### src/rtl/nibble_serial_adder_if.sv
// nibble_serial_adder_if: operand/result valid-ready bundle for the nibble-serial adder
interface nibble_serial_adder_if #(
  parameter int NIBBLES = 4
);
  localparam int W = 4 * NIBBLES;
  logic         in_valid;
  logic         in_ready;
  logic [W-1:0] a;
  logic [W-1:0] b;
  logic         carry_in;
  logic         op_sub;
  logic         out_valid;
  logic         out_ready;
  logic [W-1:0] sum;
  logic         carry_out;
  logic         overflow;
  modport master (
    output in_valid, a, b, carry_in, op_sub, out_ready,
    input  in_ready, out_valid, sum, carry_out, overflow
  );
  modport slave (
    input  in_valid, a, b, carry_in, op_sub, out_ready,
    output in_ready, out_valid, sum, carry_out, overflow
  );
endinterface

### src/rtl/nibble_serial_adder.sv
// nibble_serial_adder: W-bit add/subtract computed one nibble per clock through a single 4-bit adder
module four_bit_full_adder (
  input  logic [3:0] a,
  input  logic [3:0] b,
  input  logic       carry_in,
  output logic [3:0] sum,
  output logic       carry_out
);
  assign {carry_out, sum} = {1'b0, a} + {1'b0, b} + {4'b0, carry_in};
endmodule

module nibble_serial_adder #(
  parameter int NIBBLES = 4
) (
  input logic                 clk,
  input logic                 rst_n,
  nibble_serial_adder_if.slave bus
);
  localparam int W  = 4 * NIBBLES;
  localparam int IW = $clog2(NIBBLES);
  typedef enum logic [1:0] {IDLE, RUN, DONE} state_t;
  state_t        state, state_nx;
  logic [IW-1:0] idx;
  logic [W-1:0]  op_a, op_b, result;
  logic          carry, carry_out, overflow;
  logic [3:0]    fa_sum;
  logic          fa_co;
  logic          last;
  assign last = idx == IW'(NIBBLES - 1);
  four_bit_full_adder u_fa (
    .a         (op_a[{idx, 2'b00} +: 4]),
    .b         (op_b[{idx, 2'b00} +: 4]),
    .carry_in  (carry),
    .sum       (fa_sum),
    .carry_out (fa_co)
  );
  // state register
  always_ff @(posedge clk or negedge rst_n)
    if (!rst_n) state <= IDLE;
    else state <= state_nx;
  // next state: accept in IDLE, step through nibbles in RUN, hold result until consumed
  always_comb begin
    state_nx = state;
    state_nx = state == IDLE ? (bus.in_valid ? RUN : IDLE)
             : state == RUN  ? (last ? DONE : RUN)
             : (bus.out_ready ? IDLE : DONE);
  end
  // datapath: latch operands on accept, then ripple one nibble per edge with the carry held in a register
  always_ff @(posedge clk or negedge rst_n)
    if (!rst_n) begin
      idx       <= '0;
      op_a      <= '0;
      op_b      <= '0;
      result    <= '0;
      carry     <= 1'b0;
      carry_out <= 1'b0;
      overflow  <= 1'b0;
    end else if (state == IDLE && bus.in_valid) begin
      op_a  <= bus.a;
      op_b  <= bus.op_sub ? ~bus.b : bus.b;
      carry <= bus.op_sub | bus.carry_in;
      idx   <= '0;
    end else if (state == RUN) begin
      result[{idx, 2'b00} +: 4] <= fa_sum;
      carry <= fa_co;
      idx   <= idx + 1'b1;
      if (last) begin
        carry_out <= fa_co;
        overflow  <= (op_a[W-1] == op_b[W-1]) && (fa_sum[3] != op_a[W-1]);
      end
    end
  assign bus.in_ready  = state == IDLE;
  assign bus.out_valid = state == DONE;
  assign bus.sum       = result;
  assign bus.carry_out = carry_out;
  assign bus.overflow  = overflow;
endmodule

### src/flat_wrapper.sv
// flat-port wrapper written by rule: the top's interface ports become plain ports
module nibble_serial_adder_flat 
#(
  parameter int NIBBLES = 4
)
  (clk, rst_n, bus_in_valid, bus_a, bus_b, bus_carry_in, bus_op_sub, bus_out_ready, bus_in_ready, bus_out_valid, bus_sum, bus_carry_out, bus_overflow);
  nibble_serial_adder_if #(.NIBBLES(NIBBLES)) bus_i ();
  input logic clk;
  input logic rst_n;
  input wire logic [$bits(bus_i.in_valid)-1:0] bus_in_valid;
  input wire logic [$bits(bus_i.a)-1:0] bus_a;
  input wire logic [$bits(bus_i.b)-1:0] bus_b;
  input wire logic [$bits(bus_i.carry_in)-1:0] bus_carry_in;
  input wire logic [$bits(bus_i.op_sub)-1:0] bus_op_sub;
  input wire logic [$bits(bus_i.out_ready)-1:0] bus_out_ready;
  output wire logic [$bits(bus_i.in_ready)-1:0] bus_in_ready;
  output wire logic [$bits(bus_i.out_valid)-1:0] bus_out_valid;
  output wire logic [$bits(bus_i.sum)-1:0] bus_sum;
  output wire logic [$bits(bus_i.carry_out)-1:0] bus_carry_out;
  output wire logic [$bits(bus_i.overflow)-1:0] bus_overflow;
  assign bus_i.in_valid = bus_in_valid;
  assign bus_i.a = bus_a;
  assign bus_i.b = bus_b;
  assign bus_i.carry_in = bus_carry_in;
  assign bus_i.op_sub = bus_op_sub;
  assign bus_i.out_ready = bus_out_ready;
  assign bus_in_ready = bus_i.in_ready;
  assign bus_out_valid = bus_i.out_valid;
  assign bus_sum = bus_i.sum;
  assign bus_carry_out = bus_i.carry_out;
  assign bus_overflow = bus_i.overflow;
  nibble_serial_adder #(.NIBBLES(NIBBLES)) u_core (.clk(clk), .rst_n(rst_n), .bus(bus_i));
endmodule
### config.mk
export PLATFORM = ihp-sg13g2
export DESIGN_NAME = nibble_serial_adder_flat
export DESIGN_NICKNAME = d
export VERILOG_FILES = /design/src/rtl/nibble_serial_adder_if.sv /design/src/rtl/nibble_serial_adder.sv /design/src/flat_wrapper.sv
export SDC_FILE = /design/constraint.sdc
export NUM_CORES = 1
export LEC_CHECK = 0
export BUFFER_PORTS_ARGS = -buffer_cell sg13g2_buf_4
export CAP_MARGIN = 20
export CELL_PAD_IN_SITES_DETAIL_PLACEMENT = 1
export CELL_PAD_IN_SITES_GLOBAL_PLACEMENT = 1
export CORE_MARGIN = 22
export CORE_UTILIZATION = 47
export CTS_BUF_LIST = sg13g2_buf_4
export CTS_CLUSTER_SIZE = 8
export DETAILED_ROUTE_END_ITERATION = 10
export MAX_ROUTING_LAYER = Metal4
export PLACE_DENSITY = 0.87
export SLEW_MARGIN = 20
export SYNTH_ARGS = -nofsm -noshare
export SYNTH_HDL_FRONTEND = slang
export SYNTH_HIERARCHICAL = 1
export SYNTH_SLANG_ARGS = --single-unit
### constraint.sdc
create_clock -name clk -period 2.1 [get_ports clk]
set_clock_uncertainty 0.15 [all_clocks]
set_input_delay 0.63 -clock clk [delete_from_list [all_inputs] [get_ports clk]]
set_output_delay 0.63 -clock clk [all_outputs]
set_load 0.1 [all_outputs]
==> flow_metrics.tcl, run 1 <==
set metrics [dict create \
    outcome "finished, final reports clean" \
    ys_ff_latch 55 \
    synth_comb_area_leader "multiplexers" \
    place_area_um2 5660 \
    cts-buffers-inserted 9 \
    die_y_um 145 \
    ys_top_cells_by_area "dfrbpq_1 56%, mux2_1 19%, mux4_1 6.3%" \
    vias_per_cell 5.93 \
    crit_required_ns 2.07 \
    maxCapViolations 0 \
    cts_tree "built" \
    max-vdd-ir-drop_uv 5470 \
    max_freq_mhz 536 \
    crit_path_end "u_core/bus.overflow" \
    fin_ws_ns 0.233 \
    p_per_area_nw_per_um2 903 \
    first_pass_iters 4 \
    post-cts-setup-buffer-count 0 \
    maxSlewHeadroom 0.865 \
    die_w_um 145 \
    critPathKind "reg2reg" \
    fp-row-count 26 \
    synth_flop_cell "dfrbpq_1" \
    synth_simple_gate_area_frac 0.0509 \
    htreeDepth 3 \
    critPathBufInv 1 \
    drive_above_1_share 0.288 \
    route.detailed.drc 0 \
    wire_per_inst_um 30.0 \
    insertion_delay_ns 0.24 \
    synth_mux_area_frac 0.256 \
    cp-end-kind "register" \
    synth_fp_nets 227 \
    tightest_slew_ns 0.338 \
    layout.nets 306 \
    root_buffer "buf_4" \
    period_share 0.889 \
    rsz0062_at_grt "false" \
    finalSetupTns_ns 0 \
    pin_count 58 \
    place_congestion 0.646 \
    final_common_cell "buf_4" \
    startpoint_type "register" \
    taps 0 \
    grt_pass1_wl_mm 12.5 \
    netlist.area_leader.share 0.560 \
    path_clk_slew_ns 0.05 \
    grt_max_degree 9 \
    hold_violations 0 \
    synthesis.instances 189 \
    crit_cells 7 \
    wirelength_mm 8.02 \
    fp.dieArea_um2 21100 \
    arrival_ns 1.83 \
    drv_fanout 0 \
    drtIter0Drc 57 \
    grt_pass1_vias 1876 \
    p_leak_nw 277 \
    synthXorXnorAreaFrac 0.0724 \
    syn-cell-area_um2 4810 \
    grt-ovfl-total 0 \
    worstSetupStartpoint "u_core/idx[0]" \
    hold_class "reg2reg" \
    min-delay-start "u_core/op_b[11]" \
    antenna_found_initial 0 \
    r2r_end "u_core/bus.overflow" \
    grtUsageTotal 0.0748 \
    cts_resized 0 \
    critPathSlowestCell "dfrbpq_1" \
    cp_cell_sequence "buf_1 -> mux4_1 -> xor2_1 -> xnor2_1 -> nand2b_1 -> o21ai_1 -> mux2_1" \
    layout_common_cells "66 x buf_4, 55 x dfrbpq_1, 50 x mux2_1, 18 x xor2_1, 18 x buf_1" \
    holdBufCountCts 0 \
    syn_to_final_growth_pct 20.4 \
    power_w 0.00523 \
    final_area_um2 5790 \
    hpwlAfterDp_mm 6.71 \
    critPathMaxFanout 8 \
    r2r_start "u_core/idx[0]" \
    cp_slowest_stage_delay_ns 0.35 \
    portBuffers 57 \
    synth-seq-area-share 0.560 \
    yosys.area.top_type "dfrbpq_1" \
    synth_compound_area_frac 0.0305 \
    yosysWarningCount 5 \
    report.final.slew_viol_count 0 \
    drtAntennaViolNets 0 \
    crit_family "multiplexers" \
    pre_cts_ws_ns 0.249 \
    syn_area_per_cell_um2 25.5 \
    reg2reg_depth 7 \
    clockBufferDepth 2 \
    core_area_um2 9910 \
    reg2reg_setup_slack_ns 0.23 \
    final.min_clock_period_ns 1.87 \
    setup-violations-final 0 \
    vias 1584 \
    antennaDiodeCount 0 \
    start_util 0.486 \
    synth.distinct_cells 27 \
    cts.sinks 55 \
]
-- per-stage QoR --
step | cells | hold WS [ns] | utilization
global placement | 257 | 0.162 | 0.571
finish | 267 | 0.171 | 0.585
CTS | 267 | 0.175 | 0.585
global route | 267 | 0.178 | 0.585
floorplan | 189 | 0.149 | -
detailed placement | 257 | 0.162 | 0.571
-- sequential cells by signal, indices dropped and copies added, names as in the netlist --
name / flops
u_core/bus.overflow: 1
u_core/state: 2
u_core/idx: 2
u_core/bus.sum: 16
u_core/op_a: 16
u_core/op_b: 16
u_core/bus.carry_out: 1
u_core/carry: 1
-- worst register-to-register path, stage delays in order (launching register included) --
cell	delay [ns]
dfrbpq_1	0.35
buf_1	0.28
mux4_1	0.32
xor2_1	0.12
xnor2_1	0.21
nand2b_1	0.10
o21ai_1	0.10
mux2_1	0.12
-- area by class of cell --
cell class / count / area (um^2)
clock buffers: 9 / 131
clock inverters: 1 / 5.44
multi-input cells: 122 / 1970
fillers: 589 / 4120
inverters: 4 / 21.8
flip-flops and latches: 55 / 2690
repair buffers: 76 / 967
-- how the worst min path moves through the flow --
| stage | to | slack (ns) | cells after the start |
|---|---|---|---|
| floorplan | u_core/op_a[4] | 0.15 | 1 |
| global placement | u_core/op_b[7] | 0.16 | 1 |
| detailed placement | u_core/op_b[2] | 0.16 | 1 |
| CTS | u_core/op_b[2] | 0.17 | 1 |
| global route | u_core/op_b[2] | 0.18 | 1 |
| finish | u_core/op_b[11] | 0.17 | 1 |
-- metal layers --
layer,up-vias,global-route usage,wire length (um)
Metal3,2,0.0913,3830
Metal5,-,-,0
Metal1,882,-,-
Metal2,700,0.128,4170
Metal4,0,0,21
-- power breakdown --
| group | switching [W] | internal [W] | total [W] |
|---|---|---|---|
| Clock | 0.000201 | 0.000159 | 0.000361 |
| Sequential | 0.000261 | 0.00217 | 0.00243 |
| Combinational | 0.00134 | 0.00109 | 0.00244 |
-- synth_stat cells, drive strengths merged (2+ instances only) --
| library cell | instances |
|---|---|
| xor2 | 18 |
| a22oi | 3 |
| mux2 | 51 |
| and2 | 2 |
| nor2 | 8 |
| buf | 8 |
| xnor2 | 6 |
| o21ai | 7 |
| nand3b | 2 |
| or2 | 2 |
| a21oi | 5 |
| nor2b | 3 |
| nand2 | 4 |
| mux4 | 8 |
| inv | 4 |
| dfrbpq | 55 |
-- logic make-up after synthesis --
group	Yosys count
multiplexers	59
AO/OA/AOI/OAI	15
flip-flops	55
XOR/XNOR	24
AND/OR/NAND/NOR	24
buffers and inverters	12
Note: power is estimated with default switching activity, not from simulation.
==> run 2, diff against run 1 <==
REMOVE_ABC_BUFFERS = 1   (was unset)
==> flow_metrics.tcl, run 2 (synthesis gave the netlist of run 1 again) <==
set metrics [dict create \
    crit_required_ns 2.07 \
    root_buffer "buf_4" \
    cp_cell_sequence "mux4_1 -> a21oi_2 -> nor3_2 -> o21ai_1 -> xnor2_1 -> nand2b_1 -> o21ai_1 -> mux2_1" \
    cts_tree "built" \
    hpwlAfterDp_mm 7.02 \
    finalSetupTns_ns 0 \
    place_inst 255 \
    dr_wl_metal4_um 82 \
    grt-ovfl-total 0 \
    drive_above_1_share 0.287 \
    report.final.slew_viol_count 0 \
    hold_violations 0 \
    maxCapViolations 0 \
    grt_pass1_wl_mm 12.9 \
    setup-violations-final 0 \
    p_per_area_nw_per_um2 911 \
    cp-end-kind "register" \
    grt_pass1_vias 1845 \
    power_frac_seq 0.463 \
    critPathSlowestCell "dfrbpq_1" \
    final_common_cell "buf_4" \
    wire_per_inst_um 31.5 \
    clkPwrFrac 0.069 \
    final.min_clock_period_ns 1.86 \
    drtAntennaViolNets 0 \
    die_w_um 145 \
    critPathBufInv 0 \
    crit_family "multiplexers" \
    pin_count 58 \
    portBuffers 57 \
    cp_slowest_stage_delay_ns 0.38 \
    netSwitchingFraction 0.350 \
    htreeDepth 3 \
    p_int_w 0.00342 \
    startpoint_type "register" \
    syn_to_final_growth_pct 20.0 \
    wl_metal3_mm 3.71 \
    place_congestion 0.646 \
    taps 0 \
    min-delay-start "u_core/op_b[5]" \
    clockBufferDepth 2 \
    path_clk_slew_ns 0.05 \
    rsz0062_at_grt "false" \
    drtIter0Drc 70 \
    fp.dieArea_um2 21100 \
    tightest_slew_ns 0.309 \
    cp_common_cell "o21ai_1" \
    cts-buffers-inserted 9 \
    p_comb_frac 0.469 \
    vias 1639 \
    wl_metal2_mm 4.55 \
    fp-row-count 26 \
    layout.nets 304 \
    r2r_start "u_core/idx[0]" \
    core_area_um2 9910 \
    antennaDiodeCount 0 \
    vias_per_cell 6.18 \
    insertion_delay_ns 0.24 \
    max_freq_mhz 538 \
    die_y_um 145 \
    antenna_found_initial 0 \
    p_leak_nw 277 \
    n_fill_cell 580 \
    cts.sinks 55 \
    cts_resized 0 \
    multi_input_area_um2 1970 \
    drv_fanout 0 \
    post-cts-setup-buffer-count 0 \
    hold_class "reg2reg" \
    grt_max_degree 9 \
    first_pass_iters 4 \
    max-vdd-ir-drop_uv 6930 \
    power_switching_w 0.00184 \
    final_cells 265 \
    route.detailed.drc 0 \
    start_util 0.486 \
    critPathKind "reg2reg" \
    layout_common_cells "66 x buf_4, 55 x dfrbpq_1, 50 x mux2_1, 18 x xor2_1, 17 x buf_1" \
    ff_latch_area_um2 2690 \
    period_share 0.885 \
    wirelength_mm 8.34 \
    arrival_ns 1.83 \
    holdBufCountCts 0 \
    worstSetupStartpoint "u_core/idx[0]" \
    outcome "finished, final reports clean" \
    critPathMaxFanout 7 \
    grtUsageTotal 0.0781 \
    maxSlewHeadroom 0.877 \
]
-- run 2: cell count changes in the layout (fill, tap and decap cells not counted), sizes merged --
| cell | change |
|---|---|
| buf | -2 |
-- run 2: worst paths after layout --
kind                                        end  slack, ns  cells past startpoint
max reg2reg                 u_core/bus.overflow       0.24                      8
min in group asynchronous  u_core/bus.carry_out       0.62                      2
max                         u_core/bus.overflow       0.24                      8
min reg2reg                      u_core/op_b[5]       0.17                      1
max in group asynchronous        u_core/op_a[8]       0.84                      3
min                              u_core/op_b[5]       0.17                      1
-- run 2: power groups by stage --
stage / Clock [W] / Combinational (W) / Sequential [W]
floorplan: 0 / 0.00135 / 0.00295
global placement: 0 / 0.00241 / 0.00245
detailed placement: 0 / 0.00248 / 0.00247
CTS: 0.000374 / 0.00249 / 0.00245
global route: 0.000406 / 0.00264 / 0.00249
finish: 0.000362 / 0.00246 / 0.00243
-- run 2: stage by stage --
step	cell area, um^2	utilization	worst slack (ns)	total power, W	hold slack, ns
floorplan	4690	-	0.310	0.00430	0.149
global placement	5640	0.569	0.312	0.00487	0.161
detailed placement	5640	0.569	0.245	0.00495	0.164
CTS	5780	0.583	0.226	0.00531	0.178
global route	5780	0.583	0.0894	0.00554	0.186
finish	5780	0.583	0.241	0.00526	0.174
-- run 2: worst reg2reg max path: cells and delay by family, from the launching register on --
family | cells | stage delay, ns
and+or+nand+nor | 2 | 0.16
AOI/OAI and AO/OA | 3 | 0.34
DFF | 1 | 0.38
muxes | 2 | 0.47
xor gates and xnor gates | 1 | 0.24
-- run 2: area by class of cell --
cell class              instances  share of cell area
repair buffers                 74               0.165
multi-input cells             122               0.342
clock inverters                 1            0.000943
flip-flops and latches         55               0.467
clock buffers                   9              0.0226
inverters                       4             0.00377
-- run 2: layer usage --
layer	global-route usage	vias to the layer above	share of wire
Metal1	-	878	-
Metal2	0.145	747	0.55
Metal3	0.0865	14	0.44
Metal4	0	0	0.0098
Metal5	-	-	0
==> run 3, diff against run 2 <==
ABC_AREA = 1   (was unset)
CORE_UTILIZATION = 45   (was 47)
PLACE_DENSITY = 0.89   (was 0.87)
==> flow_metrics.tcl, run 3 <==
set metrics [dict create \
    clockBufferDepth 2 \
    portBuffers 57 \
    rsz0062_at_grt "false" \
    cts-buffers-inserted 9 \
    use_metal2 0.162 \
    holdPathEnd "u_core/op_a[4]" \
    max_freq_mhz 547 \
    power_w 0.00479 \
    pre_cts_ws_ns 0.274 \
    path_clk_slew_ns 0.05 \
    grt_max_degree 9 \
    taps 0 \
    synthTopCellsByCount "81 x nand2_1, 55 x dfrbpq_1, 55 x o21ai_1" \
    final.min_clock_period_ns 1.83 \
    critPathKind "reg2reg" \
    synth.distinct_cells 18 \
    final_common_cell "nand2_1" \
    arrival_ns 1.80 \
    crit_required_ns 2.07 \
    fin_util 0.552 \
    reg2reg_depth 14 \
    grtUsagemetal4 0 \
    period_share 0.871 \
    vias_per_cell 5.74 \
    wire_per_inst_um 26.0 \
    holdBufCountCts 0 \
    grt_pass1_vias 2388 \
    post-cts-setup-buffer-count 0 \
    netlist.area_leader.share 0.547 \
    max-vdd-ir-drop_uv 8280 \
    vias 2203 \
    n_fill_cell 746 \
    r2r_end "u_core/bus.overflow" \
    pin_count 58 \
    dr_wl_metal4_um 128 \
    reg2reg_setup_slack_ns 0.27 \
    report.final.slew_viol_count 0 \
    grt_pass1_wl_mm 15.4 \
    fp.dieArea_um2 22100 \
    ys_top_cells_by_area "dfrbpq_1 55%, nand2_1 12%, o21ai_1 10%" \
    syn_area_per_cell_um2 16.3 \
    insertion_delay_ns 0.24 \
    min-delay-start "u_core/op_a[4]" \
    core_area_um2 10600 \
    fp-row-count 27 \
    fin_ws_ns 0.272 \
    die_w_um 149 \
    maxCapViolations 0 \
    critPathMaxFanout 8 \
    place_congestion 0.629 \
    grt-ovfl-total 0 \
    first_pass_iters 4 \
    p_leak_nw 290 \
    hold_class "reg2reg" \
    layout_common_cells "81 x nand2_1, 66 x buf_4, 55 x o21ai_1, 55 x dfrbpq_1, 33 x inv_1" \
    root_buffer "buf_4" \
    hpwlAfterDp_mm 8.10 \
    outcome "finished, final reports clean" \
    hold_violations 0 \
    drtIter0Drc 81 \
    tightest_slew_ns 0.237 \
    drv_fanout 0 \
    route.detailed.drc 0 \
    syn_to_final_growth_pct 19.2 \
    drtAntennaViolNets 0 \
    wl_metal2_mm 5.46 \
    drive_above_1_share 0.216 \
    use_metal3 0.0982 \
    die_y_um 149 \
    setup-violations-final 0 \
    syn-cell-area_um2 4930 \
    wirelength_mm 9.98 \
    yosys.area.top_type "dfrbpq_1" \
    finalSetupTns_ns 0 \
    layout.nets 423 \
    ys_ff_latch 55 \
    antennaDiodeCount 0 \
    synth-seq-area-share 0.547 \
    maxSlewHeadroom 0.906 \
    antenna_found_initial 0 \
    cts_tree "built" \
    cts.sinks 55 \
    cts_resized 0 \
    p_per_area_nw_per_um2 815 \
    r2r_start "u_core/idx[0]" \
    hold-path-cell-count 2 \
    synthesis.instances 303 \
    grtUsageTotal 0.0878 \
    wl_metal3_mm 4.39 \
    grt_busiest_layer "Metal2" \
    htreeDepth 3 \
    cp-end-kind "register" \
    yosysWarningCount 5 \
    start_util 0.464 \
    synth.most_common_cell "nand2_1" \
    startpoint_type "register" \
    synth_flop_cell "dfrbpq_1" \
]
run 3: cell count changes after synthesis, sizes merged, moves of 3 or more:
cell   before  now
xnor2       6   17
xor2       18    5
nand3       0    3
mux4        8    0
mux2       51    0
o21ai       7   55
nor2        8   15
buf         8   12
nand2       4   89
a22oi       3    8
inv         4   33
run 3: worst max path at each step:
stage / from / end / slack, ns / cells past startpoint
finish: u_core/idx[0] / u_core/bus.overflow / 0.27 / 14
detailed placement: u_core/idx[0] / u_core/bus.overflow / 0.27 / 14
global route: u_core/idx[0] / u_core/bus.overflow / 0.11 / 17
CTS: u_core/idx[0] / u_core/bus.overflow / 0.26 / 14
floorplan: u_core/state[0] / u_core/op_a[0] / -0.05 / 3
global placement: u_core/idx[0] / u_core/bus.overflow / 0.39 / 14
run 3: cell families after synthesis:
logic type                share of synthesized area
and+or+nand+nor                               0.176
AOI/OAI and AO/OA                             0.132
DFF                                           0.547
buffers and inverters                        0.0803
xor gates and xnor gates                     0.0648
run 3: critical path, cell delays in order (launching register included):
cell and delay [ns]:
dfrbpq_1 0.25, buf_1 0.14, nor2_2 0.14, buf_1 0.16, a22oi_1 0.09, nand2_1 0.07
xor2_1 0.17, nand2_2 0.09, nand3_1 0.05, nand2_1 0.08, inv_1 0.10, nand3_1 0.08
nand2_1 0.05, nand2_1 0.05, nand2_1 0.03
run 3: routing by layer:
metal,up-vias,share of wire
Metal5,-,0
Metal4,0,0.013
Metal3,25,0.44
Metal2,1009,0.55
Metal1,1169,-
run 3: stage by stage:
step           std cells  hold slack [ns]  area [um^2]
6_report             384            0.147         5870
5_1_grt              384            0.165         5870
4_1_cts              384            0.151         5870
3_5_place_dp         374            0.136         5740
3_3_place_gp         374            0.131         5740
2_1_floorplan        291            0.115         4720
run 3: cell type report:
class / instances / area [um^2] / share of cell area
flip-flops and latches: 55 / 2690 / 0.459
multi-input cells: 203 / 1840 / 0.313
repair buffers: 83 / 1020 / 0.174
inverters: 33 / 185 / 0.0315
clock buffers: 9 / 131 / 0.0222
clock inverters: 1 / 5.44 / 0.000927
run 3: power by group:
part           switching (W)  internal [W]
combinational        0.00147      0.000643
sequential          0.000208       0.00210
clock               0.000213      0.000159
